<file path="config.mk">
export PLATFORM = ihp-sg13g2
export DESIGN_NAME = mod10_counter
export DESIGN_NICKNAME = d
export VERILOG_FILES = /design/src/rtl/mod10_pkg.sv /design/src/rtl/bcd_to_7seg.sv /design/src/rtl/mod10_counter.sv
export SDC_FILE = /design/constraint.sdc
export NUM_CORES = 1
export LEC_CHECK = 0
export BUFFER_PORTS_ARGS = -buffer_cell sg13g2_buf_4
export CORE_AREA = 18 18 81 84
export CTS_CLUSTER_DIAMETER = 60
export DETAILED_ROUTE_END_ITERATION = 12
export DIE_AREA = 0 0 99 102
export PLACE_DENSITY = 0.36
export SYNTH_ARGS = -nofsm -noshare
export SYNTH_HDL_FRONTEND = slang
export SYNTH_SLANG_ARGS = --single-unit
export TNS_END_PERCENT = 30
</file>
<file path="constraint.sdc">
create_clock -name clk -period 1.15 [get_ports clk]
set_input_delay 0.115 -clock clk [delete_from_list [all_inputs] [get_ports clk]]
set_output_delay 0.115 -clock clk [all_outputs]
set_load 0.005 [all_outputs]
</file>
<file path="src/rtl/mod10_pkg.sv">
// Shared constants, direction encoding and seven-segment patterns for the decade counter.
package mod10_pkg;

  localparam int MOD10_MODULUS = 10;
  localparam int MOD10_WIDTH   = 4;

  typedef enum logic {
    DIR_DOWN = 1'b0,
    DIR_UP   = 1'b1
  } dir_e;

  // Active-high segments, bit order gfedcba, digits 0..9
  localparam logic [6:0] SEG_PATTERNS [0:9] = '{
    7'b0111111, 7'b0000110, 7'b1011011, 7'b1001111, 7'b1100110,
    7'b1101101, 7'b1111101, 7'b0000111, 7'b1111111, 7'b1101111
  };

endpackage

</file>
<file path="src/rtl/bcd_to_7seg.sv">
// Combinational BCD to seven-segment decoder; codes 10..15 are blanked.
module bcd_to_7seg
  import mod10_pkg::*;
(
  input  logic [3:0] bcd,
  output logic [6:0] seg
);

  always_comb begin
    seg = 7'b0000000;
    case (bcd)
      4'd0: seg = SEG_PATTERNS[0];
      4'd1: seg = SEG_PATTERNS[1];
      4'd2: seg = SEG_PATTERNS[2];
      4'd3: seg = SEG_PATTERNS[3];
      4'd4: seg = SEG_PATTERNS[4];
      4'd5: seg = SEG_PATTERNS[5];
      4'd6: seg = SEG_PATTERNS[6];
      4'd7: seg = SEG_PATTERNS[7];
      4'd8: seg = SEG_PATTERNS[8];
      4'd9: seg = SEG_PATTERNS[9];
      default: seg = 7'b0000000;
    endcase
  end

endmodule

</file>
<file path="src/rtl/mod10_counter.sv">
// Decade up/down counter with synchronous load and combinational terminal count.
// Define MOD10_SEGOUT_EN to add a registered seven-segment output aligned with count.
module mod10_counter
  import mod10_pkg::*;
#(
  parameter int MODULUS = MOD10_MODULUS,
  parameter int WIDTH   = MOD10_WIDTH
) (
  input  logic             clk,
  input  logic             rst,
  input  logic             en,
  input  logic             up_dn,
  input  logic             load,
  input  logic [WIDTH-1:0] load_val,
  output logic [WIDTH-1:0] count,
  output logic             tc
`ifdef MOD10_SEGOUT_EN
  ,
  output logic [6:0]       seg
`endif
);

  localparam logic [WIDTH-1:0] LAST = WIDTH'(MODULUS - 1);

  logic [WIDTH-1:0] count_d, count_q;
  dir_e             dir;
  logic             at_top, at_bottom;

  assign dir       = dir_e'(up_dn);
  assign at_top    = (count_q == LAST);
  assign at_bottom = (count_q == '0);

  // Out-of-range states fall back to 0 on any enabled edge.
  always_comb begin
    count_d = count_q;
    if (load) begin
      count_d = (load_val <= LAST) ? load_val : '0;
    end else if (en) begin
      if (count_q > LAST) begin
        count_d = '0;
      end else if (dir == DIR_UP) begin
        count_d = at_top ? '0 : count_q + 1'b1;
      end else begin
        count_d = at_bottom ? LAST : count_q - 1'b1;
      end
    end
  end

  always_ff @(posedge clk) begin
    if (!rst) begin
      count_q <= '0;
    end else begin
      count_q <= count_d;
    end
  end

  assign count = count_q;
  assign tc    = en & ~load & (((dir == DIR_UP) & at_top) | ((dir == DIR_DOWN) & at_bottom));

`ifdef MOD10_SEGOUT_EN
  logic [6:0] seg_d, seg_q;

  // Decoding the next count keeps seg in step with count after each edge.
  bcd_to_7seg u_dec (
    .bcd (4'(count_d)),
    .seg (seg_d)
  );

  always_ff @(posedge clk) begin
    if (!rst) begin
      seg_q <= SEG_PATTERNS[0];
    end else begin
      seg_q <= seg_d;
    end
  end

  assign seg = seg_q;
`endif

endmodule

</file>
After elaboration in Yosys (flattened, before gate mapping) --
Cells that the tools add are included.
Storage, ports and cells: register bits 4, bits in latches 0, bits in writable memories 0, ROM bits 0, bits of input ports 9, output and inout bits 5, logic and storage cells 22, memories kept 0
Cells by class: $add $sub $neg 2, $mul 0, div/mod/pow operators 0, order comparisons 2, equality and inequality tests 1, shift operators 0, mux-type cells 7, bitwise logic cells 7, reductions and logical operators 2
Operators with widths (number):
- two-way mux 4 bit | 7
- adder 4 x 1 -> 4 bit (second input constant) | 1
- AND 1 bit | 4
- == test 4 bit (second input constant) | 1
- > comparator 4 bit (second input constant) | 1
- less-or-equal comparator 4 bit (second input constant) | 1
- zero test 4 bit | 1
- subtractor 4 x 1 -> 4 bit (second input constant) | 1
- NOT 1 bit | 2
- nonzero test 2 bit | 1
- bitwise OR 1 bit | 1

Longest topological paths before layout --
Gate-level depths: netlist of run 1.
depth after elaboration 6, depth in mapped cells 5, gate-level depth less buffers 4

Worst setup path after synthesis of run 1 --
OpenSTA, ideal clock, no wires.
path kind reg2reg, start register count_q[1], in the netlist count[1], end register count_q[3], in the netlist count[3], arrival time 720 ps, setup slack 293 ps, cell stages (with the launch flop) 5, path buffers 0, path through dfrbpq_1 -> and3_1 -> a21oi_1 -> or3_1 -> a221oi_1
On the way: longest elaborated chain between the ends 6, elaborated cells between the ends (all ways) 11, classes of those cells add/sub: 2; order compare: 1; eq/ne: 1; mux: 6; reduce/logical: 1
RTL lines:
- start: declaration | line mod10_counter.sv:25 | logic [WIDTH-1:0] count_d, count_q;
- start signal: assignment | line mod10_counter.sv:53 | count_q <= count_d;
- subtractor 4 x 1 -> 4 bit, or another cell as far along | line mod10_counter.sv:44 | count_d = at_bottom ? LAST : count_q - 1'b1;
- two-way mux 4 bit, on equally long branches | line mod10_counter.sv:44, mod10_counter.sv:42
- two-way mux 4 bit | line mod10_counter.sv:41 | end else if (dir == DIR_UP) begin
- two-way mux 4 bit * | line mod10_counter.sv:39 | if (count_q > LAST) begin
- two-way mux 4 bit * | line mod10_counter.sv:38 | end else if (en) begin
- two-way mux 4 bit * | line mod10_counter.sv:36 | if (load) begin
Every way passes the cells marked *; elsewhere a longest branch is shown, timed or not. The select of a mux whose other input is x is not followed. A chain may end at the register's enable or synchronous reset.

Worst setup path in the final report of run 1 --
start register count_q[0], in the netlist count[0], end output port tc
On the way: longest elaborated chain between the ends 4, elaborated cells between the ends (all ways) 6, classes of those cells eq/ne: 1; bitwise: 4; reduce/logical: 1
RTL lines:
- == test 4 bit or zero test 4 bit (tied branches) | line mod10_counter.sv:30, mod10_counter.sv:31
- AND 1 bit | line mod10_counter.sv:58 | assign tc = en & ~load & (((dir == DIR_UP) & at_top) | ((dir == DIR_DOWN) & at_bottom));
- bitwise OR 1 bit * | line mod10_counter.sv:58
- AND 1 bit * | line mod10_counter.sv:58
- end: declaration | line mod10_counter.sv:16 | output logic tc
Every way passes the cells marked *; elsewhere a longest branch is shown, timed or not.

==> impl_metrics.csv, run 1 <==
group,metric,value,unit
clock_network,clk_latency,0.14,ns
timing,worst_pin_slew,0.1834,ns
timing,finalMaxSlewViolations,0,
timing,rsz0062_at_grt,"no",
worst_setup_path,critPathMaxFanout,8,
floorplanning,taps,0,
global_route,grt_start_max_net_pins,9,
cells_and_area,stdcell_area,921.7,um^2
placement,hpwl,1371,um
clock_network,ctsResizeCount,0,
placement,placed_cells,70,
global_route,grt_usage,2.733,%
timing,post-route-worst-setup-slack,0.1449,ns
routing,ant_nets,0,
yosys,ys_seq_area_share,27.62,%
cells_and_area,syn2layout_area_growth,29.92,%
yosys,synthTopCellsByArea,"dfrbpq_1, a21oi_1, a221oi_1",
clock_network,ctsHoldBuffers,0,
placement,dp_slack,0.2041,ns
floorplanning,io_pins,14,
worst_setup_path,worstPathRequired,1.03,ns
routing,vias,408,
yosys,post-synth-top-area-cell,"dfrbpq_1",
yosys,ys_ff_latch,4,
cells_and_area,multi_input_area,417.3,um^2
worst_setup_path,r2r_end,"count[3]",
cells_and_area,diodes,0,
routing,dr.pass1.iters,4,
floorplanning,die_h,102,um
global_route,antenna_found_initial,0,
timing,fin_crit_sh,87.40,%
yosys,synthDistinctLibCells,24,
worst_setup_path,worstPathArrival,0.89,ns
yosys,synthFlopType,"dfrbpq_1",
timing,clock_skew,0.001170,ns
yosys,synth_area_per_cell,13.64,um^2
worst_setup_path,reg2reg_depth,5,
global_route,grt_pass1_vias,484,
routing,wl_per_cell,21.99,um
min_path,hp-start,"load",
floorplanning,floorplan.die_area,10100,um^2
timing,hold_viol_final,0,
cells_and_area,stdcell_count,73,
cells_and_area,fillers,298,
min_path,hold_class,"primary input to register",
yosys,yosysMostFrequentCell,"a21oi_1",
power_and_ir_drop,peakVddDrop,0.002465,V
floorplanning,fp.coreArea,4010,um^2
clock_network,htree_levels,1,
global_route,grt_pass1_wl,2880,um
timing,fanout_violations,0,
yosys,ys.warnings.count,1,
run_status,outcome,"complete, no violations",
routing,first_iter_violations,19,
min_path,hold_end,"count[2]",
worst_setup_path,r2r-start,"count[0]",
power_and_ir_drop,p_per_area,416.3,nW/um^2
routing,vias_per_cell,5.589,
min_path,hold_depth,2,
clock_network,clk_pin_slew_worst_paths,0.03,ns
timing,whs,0.1636,ns
clock_network,clockBufferDepth,2,
clock_network,clock-root-buffer,"buf_2",
cells_and_area,nets,84,
placement,postPlaceCellArea,894.5,um^2
worst_setup_path,endpoint_kind,"primary output",
run,max_cap_violations,0,
clock_network,cts_setup_buffers,0,
floorplanning,initial_core_util,17.69,%
worst_setup_path,start_kind,"register",
worst_setup_path,rrSetupSlack,0.19,ns
clock_network,tritoncts,"done",
timing,max_freq,994.9,MHz
timing,finalSetupViolations,0,
timing,finalSetupTns,0,ns
floorplanning,num_rows,17,
yosys,synth_common_cells,"a21oi_1, inv_1",
cells_and_area,largest_reg_flops,4,
cells_and_area,seqCellArea,196.0,um^2
placement,numPortBuffers,13,
yosys,netlist_instances,52,
power_and_ir_drop,leakage,0.1943,uW
timing,slew_headroom,92.68,%
yosys,netlist_area,709.4,um^2
floorplanning,fp.dieW,99,um
routing,drc,0,
placement,globalplace.congestion,0.5191,
yosys,yosysTopAreaCellShare,27.62,%
clock_network,cts-buffers-inserted,3,
routing,routed_wirelength,1605,um
clock_network,clkSinkCount,4,
worst_setup_path,critPathKind,"register to primary output",
global_route,grt_overflow,0,
timing,finalCriticalPeriod,1.005,ns
cells_and_area,layout-drive-gt1-share,26.03,%
-- per-layer routing --
layer	up-vias	GRT usage [%]	wire length, um
Metal1	229	-	-
Metal2	177	6.112	828
Metal3	2	4.905	773
Metal4	0	0	3
Metal5	-	0	0
-- worst max-delay path by stage --
stage	slack, ns	cells past startpoint	from	end
4_1_cts	0.12	4	count[0]	tc
3_5_place_dp	0.20	5	count[0]	count[3]
2_1_floorplan	0.29	4	count[1]	count[3]
6_report	0.14	4	count[0]	tc
3_3_place_gp	0.15	5	count[0]	count[3]
5_1_grt	0.05	4	count[0]	tc
-- report_power, final --
group | internal, uW | switching [uW]
registers | 199 | 10.8
logic | 49.4 | 40.0
clock network | 50.8 | 33.2
total | 300 | 84.0
-- area by class of cell --
| class | count | area share [%] |
|---|---|---|
| Tie cell | 4 | 3.150 |
| Inverter | 5 | 2.953 |
| Clock buffer | 3 | 2.953 |
| Timing Repair Buffer | 18 | 24.41 |
| Multi-Input combinational cell | 39 | 45.28 |
| Sequential cell | 4 | 21.26 |
-- per-stage QoR --
| step | utilization (%) | power [uW] |
|---|---|---|
| 6_report | 22.99 | 383.8 |
| 4_1_cts | 22.99 | 389.2 |
| 5_1_grt | 22.99 | 413.7 |
| 3_3_place_gp | 22.31 | 304.7 |
| 3_5_place_dp | 22.31 | 302.4 |
| 2_1_floorplan | - | 265.8 |
-- cells by family (layout without fill, tap and decap cells) --
group	Yosys count	count (layout)	share of synthesized area [%]
compound gates	16	16	23.78
simple gates	20	20	28.13
mux	1	1	2.813
xor+xnor	2	2	4.092
flops	4	4	27.62
other cells	1	4	1.023
buf+inv	8	26	12.53
-- layout by cell type (no fill, tap or decap), types with 2 or more instances in the layout --
master and n:
buf_1 5, tiehi 4, nor4_1 2, dfrbpq_1 4, nor2_1 4, o21ai_1 4
and2_1 2, inv_1 5, nand2_1 2, buf_2 3, a21oi_1 7, a221oi_1 4
xnor2_1 2, nor3_1 2, buf_4 13
-- worst max-delay path: stages, from the launching register on --
cell	delay, ns
dfrbpq_1	0.26
and2_1	0.12
a21oi_1	0.06
nor4_1	0.17
buf_4	0.15
No activity file was read; power rests on OpenSTA's default activity.
==> run 2: changes to the inputs <==
--- a/config.mk
+++ b/config.mk
@@ -10,7 +10,8 @@
 export CTS_CLUSTER_DIAMETER = 60
 export DETAILED_ROUTE_END_ITERATION = 12
 export DIE_AREA = 0 0 99 102
-export PLACE_DENSITY = 0.36
+export PLACE_DENSITY = 0.38
+export SKIP_CTS_REPAIR_TIMING = 1
 export SYNTH_ARGS = -nofsm -noshare
 export SYNTH_HDL_FRONTEND = slang
 export SYNTH_SLANG_ARGS = --single-unit
==> constraint.sdc (replaced) <==
create_clock -name clk -period 0.9 [get_ports clk]
set_input_delay 0.09 -clock clk [delete_from_list [all_inputs] [get_ports clk]]
set_output_delay 0.09 -clock clk [all_outputs]
set_load 0.005 [all_outputs]
==> run 2 against run 1 <==
The run now ends with negative setup slack unresolved. Sequential share of layout area is 1.9 points lower. Global-route usage about the same. Core utilization rose by 3.3 points. Critical path depth rose by 1. Non-clock buffer count up 10. Die area did not move. Clock power is 28% higher. Cell count is 14% higher. Wire length is 19% higher. Via count up 12%. Register-to-register slack worse by 0.22 ns. Critical path type is now register to register. Largest cell class unchanged. Highest routed layer is now Metal5.
==> impl_metrics.csv, run 2 (same netlist as run 1, synthesis figures left out) <==
group,metric,value,unit
worst_setup_path,endpoint_kind,"register",
placement,hpwl,1468,um
worst_setup_path,rrSetupSlack,-0.03,ns
cells_and_area,final_cell_mix,"buf_1, buf_4, a21oi_1",
floorplanning,initial_core_util,17.69,%
routing,wl_per_cell,22.92,um
worst_setup_path,worstPathBufferInverterCount,1,
global_route,grt_pass1_vias,476,
clock_network,clk_pin_slew_worst_paths,0.03,ns
clock_network,htree_levels,1,
timing,fin_crit_sh,103.4,%
global_route,grt_pass1_wl,2959,um
floorplanning,fp.coreArea,4010,um^2
placement,globalplace.congestion,0.5185,
placement,postPlaceCellArea,954.4,um^2
clock_network,tritoncts,"done",
min_path,hp-start,"load_val[3]",
clock_network,clkSinkCount,4,
worst_setup_path,critPathMaxFanout,8,
cells_and_area,layout-drive-gt1-share,33.73,%
worst_setup_path,worstPathArrival,0.92,ns
cells_and_area,diodes,0,
cells_and_area,multi_input_area,451.8,um^2
worst_setup_path,r2r-start,"count[1]",
timing,finalSetupViolations,3,
routing,vias_per_cell,5.506,
worst_setup_path,critPathKind,"register to register",
min_path,hold_end,"count[3]",
cells_and_area,nets,94,
timing,hold_viol_final,0,
run_status,violations,"negative setup slack",
floorplanning,taps,0,
worst_setup_path,crit_family,"simple AND/OR/NAND/NOR gates",
timing,max_freq,1075,MHz
clock_network,clockBufferDepth,2,
routing,routed_wirelength,1902,um
timing,worst_pin_slew,0.1488,ns
global_route,antenna_found_initial,0,
floorplanning,fp.dieW,99,um
power_and_ir_drop,p_per_area,497.0,nW/um^2
worst_setup_path,slowest_delay,0.19,ns
clock_network,cts-buffers-inserted,3,
cells_and_area,mostFrequentLayoutCell,"buf_1",
clock_network,clk_latency,0.14,ns
timing,fanout_violations,0,
worst_setup_path,start_kind,"register",
power_and_ir_drop,peakVddDrop,0.005175,V
timing,post-route-worst-setup-slack,-0.03020,ns
cells_and_area,utilization,26.24,%
min_path,hold_class,"primary input to register",
worst_setup_path,crit_slowest_cell,"dfrbpq_2",
routing,drc,0,
routing,ant_nets,0,
cells_and_area,seqCellArea,203.2,um^2
run,max_cap_violations,0,
floorplanning,io_pins,14,
floorplanning,num_rows,17,
worst_setup_path,worstPathRequired,0.89,ns
global_route,grt_usage,2.753,%
placement,numPortBuffers,13,
cells_and_area,fillers,299,
worst_setup_path,path_cells,"buf_8 > and3_1 > a21oi_1 > or3_1 > a221oi_1",
clock_network,clock-root-buffer,"buf_2",
timing,rsz0062_at_grt,"yes",
run_status,outcome,"finished, violations left",
cells_and_area,stdcell_area,1052,um^2
min_path,hold_depth,3,
worst_setup_path,reg2reg_depth,5,
routing,vias,457,
cells_and_area,largest_reg_flops,4,
global_route,grt_start_max_net_pins,9,
worst_setup_path,r2r_end,"count[3]",
timing,finalCriticalPeriod,0.9302,ns
routing,first_iter_violations,24,
routing,dr.pass1.iters,4,
floorplanning,floorplan.die_area,10100,um^2
timing,finalMaxSlewViolations,0,
placement,dp_slack,-0.04050,ns
timing,slew_headroom,94.07,%
timing,clock_skew,0.003020,ns
power_and_ir_drop,leakage,0.1861,uW
global_route,grt_overflow,0,
cells_and_area,syn2layout_area_growth,48.34,%
floorplanning,die_h,102,um
## run 2: cell types whose count changed in the layout (fill, tap and decap cells not counted)
cell	delta
buf_1	+9
dfrbpq_1	-4
dfrbpq_2	+4
nor4_1	-2
nor4_2	+2
a21oi_1	-1
a21oi_2	+1
buf_8	+1
nor3_1	-1
nor3_2	+1
## run 2: layer usage
layer / vias up / GRT usage, % / wire length, um
Metal5: - / 0 / 2
Metal4: 2 / 0 / 11
Metal3: 6 / 4.385 / 785
Metal2: 200 / 6.864 / 1102
Metal1: 249 / - / -
## run 2: cell type report
class                   instances  share of cell area [%]
multi-input cells              39                   42.93
repair buffers                 28                   29.83
flip-flops and latches          4                   19.31
tie cells                       4                   2.759
clock buffers                   3                   2.586
inverters                       5                   2.586
## run 2: through the flow
stage / setup TNS (ns) / hold slack [ns] / cells / power, uW
2_1_floorplan: 0 / 0.1720 / 55 / 339.6
3_3_place_gp: -0.03378 / 0.2853 / 76 / 402.5
3_5_place_dp: -0.06514 / 0.2869 / 76 / 401.6
4_1_cts: -0.2434 / 0.1428 / 79 / 514.7
5_1_grt: -0.3226 / 0.1481 / 83 / 557.5
6_report: -0.04969 / 0.1428 / 83 / 523.0
## run 2: how the worst max path moves through the flow
stage,slack (ns),cells past startpoint,from,end
floorplan,0.04,4,count[1],count[3]
global placement,-0.02,5,count[1],count[2]
detailed placement,-0.04,5,count[1],count[2]
CTS,-0.14,5,count[0],tc
global route,-0.08,5,count[1],count[3]
finish,-0.03,5,count[1],count[3]
## run 2: worst min-delay path: cells and delay by family
kind	cells	cell delay [ns]
buffers and inverters	1	0.06
and+or+nand+nor	1	0.03
AOI/OAI and AO/OA	1	0.06
## run 2: power breakdown
| part | total (uW) | internal (uW) | switching, uW |
|---|---|---|---|
| sequential | 271 | 259 | 12.6 |
| combinational | 144 | 79.0 | 65.0 |
| clock | 108 | 64.9 | 42.7 |
==> run 3: changes to the inputs <==
--- a/config.mk
+++ b/config.mk
@@ -7,6 +7,7 @@
 export LEC_CHECK = 0
 export BUFFER_PORTS_ARGS = -buffer_cell sg13g2_buf_4
 export CORE_AREA = 18 18 81 84
+export CTS_BUF_LIST = sg13g2_buf_8
 export CTS_CLUSTER_DIAMETER = 60
 export DETAILED_ROUTE_END_ITERATION = 12
 export DIE_AREA = 0 0 99 102
==> run 3 against run 2 <==
The run still ends with negative setup slack unresolved. Global-route usage hardly changed. Largest cell class unchanged. Design area is 5.0% higher. Combinational power hardly changed. Clock-buffer cell count stayed put. Hold slack better by 0.024 ns. Die area stayed put. Wire length is 0.16% lower. Sequential cell count stayed put. Cell count stayed put. Register-to-register slack hardly changed. Sequential share of layout area is 1.1 points lower. Critical path type unchanged. Clock skew is 0.0027 ns lower.
==> impl_metrics.csv, run 3 (same netlist as run 1, synthesis figures left out) <==
group,metric,value,unit
clock_network,tritoncts,"done",
global_route,grt_pass1_wl,2937,um
cells_and_area,largest_reg_flops,4,
worst_setup_path,start_kind,"register",
worst_setup_path,worstPathArrival,0.89,ns
timing,slew_headroom,92.94,%
power_and_ir_drop,leakage,0.1839,uW
run_status,outcome,"finished, violations left",
floorplanning,io_pins,14,
power_and_ir_drop,peakVddDrop,0.007196,V
cells_and_area,fillers,297,
global_route,grt_util_metal4,0,%
routing,ant_nets,0,
global_route,metal2_usage,6.629,%
floorplanning,taps,0,
clock_network,clkSinkCount,4,
timing,finalMaxSlewViolations,0,
worst_setup_path,worstPathRequired,0.87,ns
timing,post-route-worst-setup-slack,-0.01996,ns
timing,fin_crit_sh,102.2,%
clock_network,clock-root-buffer,"buf_8",
global_route,grt_util_metal3,4.496,%
routing,wl_per_cell,22.88,um
cells_and_area,nets,94,
routing,first_iter_violations,24,
min_path,hold_depth,3,
routing,dr.pass1.iters,4,
timing,hold_viol_final,0,
run_status,violations,"negative setup slack",
routing,drc,0,
global_route,grt_pass1_vias,481,
clock_network,clk_pin_slew_worst_paths,0.02,ns
power_and_ir_drop,p_per_area,653.2,nW/um^2
worst_setup_path,critPathKind,"register to register",
clock_network,cts-buffers-inserted,3,
power_and_ir_drop,finalPower,721.8,uW
cells_and_area,multi_input_area,460.9,um^2
worst_setup_path,path_cells,"buf_8 > and3_2 > a21oi_2 > or3_1 > a221oi_1",
worst_setup_path,crit_slowest_cell,"dfrbpq_2",
cells_and_area,syn2layout_area_growth,55.75,%
placement,globalplace.congestion,0.5185,
routing,routed_wirelength,1899,um
timing,rsz0062_at_grt,"yes",
clock_network,clockBufferDepth,2,
global_route,antenna_found_initial,0,
cells_and_area,diodes,0,
timing,fanout_violations,0,
floorplanning,die_h,102,um
floorplanning,fp.dieW,99,um
global_route,grt_start_max_net_pins,9,
global_route,grt_overflow,0,
clock_network,clk_latency,0.12,ns
floorplanning,fp.coreArea,4010,um^2
floorplanning,num_rows,17,
run,max_cap_violations,0,
global_route,grt_usage,2.733,%
cells_and_area,seqCellArea,201.4,um^2
timing,worst_pin_slew,0.1770,ns
floorplanning,initial_core_util,17.69,%
placement,numPortBuffers,13,
worst_setup_path,critPathMaxFanout,8,
routing,vias,448,
timing,finalCriticalPeriod,0.9200,ns
global_route,grt.busiest_layer,"Metal2",
worst_setup_path,reg2reg_depth,5,
cells_and_area,utilization,27.56,%
timing,clock_skew,0.0003159,ns
routing,vias_per_cell,5.398,
worst_setup_path,slowest_delay,0.19,ns
cells_and_area,layout-drive-gt1-share,37.35,%
min_path,hold_class,"primary input to register",
cells_and_area,final_cell_mix,"buf_4, buf_1, inv_1, a21oi_1",
floorplanning,floorplan.die_area,10100,um^2
clock_network,htree_levels,1,
timing,finalSetupViolations,3,
worst_setup_path,endpoint_kind,"register",
timing,max_freq,1087,MHz
placement,hpwl,1468,um
==> run 3: changes by cell type in the layout (fill, tap and decap cells not counted) <==
| cell | before | now |
|---|---|---|
| nand2_1 | 2 | 1 |
| nand2_2 | 0 | 1 |
| dfrbpq_2 | 4 | 3 |
| buf_8 | 1 | 4 |
| buf_1 | 14 | 13 |
| a21oi_1 | 6 | 5 |
| buf_2 | 3 | 1 |
| and3_2 | 0 | 1 |
| dfrbpq_1 | 0 | 1 |
| a21oi_2 | 1 | 2 |
| and3_1 | 1 | 0 |
==> run 3: path summary, 6_finish.rpt <==
path                                 end  slack (ns)         from
worst max register to register  count[3]       -0.02     count[1]
worst max-delay path            count[3]       -0.02     count[1]
worst min-delay path            count[3]        0.17  load_val[3]
worst min register to register  count[1]        0.45     count[1]
==> run 3: cell type report <==
cell class | instances | share of cell area, %
repair buffers | 28 | 28.57
tie cells | 4 | 2.627
inverters | 5 | 2.463
multi-input cells | 39 | 41.71
clock buffers | 3 | 6.404
flip-flops and latches | 4 | 18.23
==> run 3: critical path: cells and delay by family (launching register included) <==
| family | cells | cell delay, ns |
|---|---|---|
| buffers and inverters | 1 | 0.08 |
| flip-flops | 1 | 0.19 |
| AO/OA/AOI/OAI | 2 | 0.20 |
| AND/OR/NAND/NOR | 2 | 0.29 |
==> run 3: power by group <==
group          switching, uW  internal (uW)  total [uW]
combinational           65.9           80.8         147
sequential              13.1            258         271
clock                   60.0            243         304
==> run 3: per-layer routing <==
layer | vias up | wire length (um)
Metal1 | 250 | -
Metal2 | 193 | 1093
Metal3 | 5 | 787
Metal4 | 0 | 18
Metal5 | - | 0
==> run 3: per-stage QoR <==
| step | area (um^2) | setup WS [ns] | setup TNS, ns | hold slack [ns] | std cells |
|---|---|---|---|---|---|
| floorplan | 731.2 | 0.04258 | 0 | 0.1720 | 55 |
| global placement | 954.4 | -0.01706 | -0.03378 | 0.2853 | 76 |
| detailed placement | 954.4 | -0.04050 | -0.06514 | 0.2869 | 76 |
| CTS | 1025 | -0.1137 | -0.2033 | 0.1650 | 79 |
| global route | 1105 | -0.08560 | -0.3503 | 0.1799 | 83 |
| finish | 1105 | -0.01996 | -0.03970 | 0.1667 | 83 |
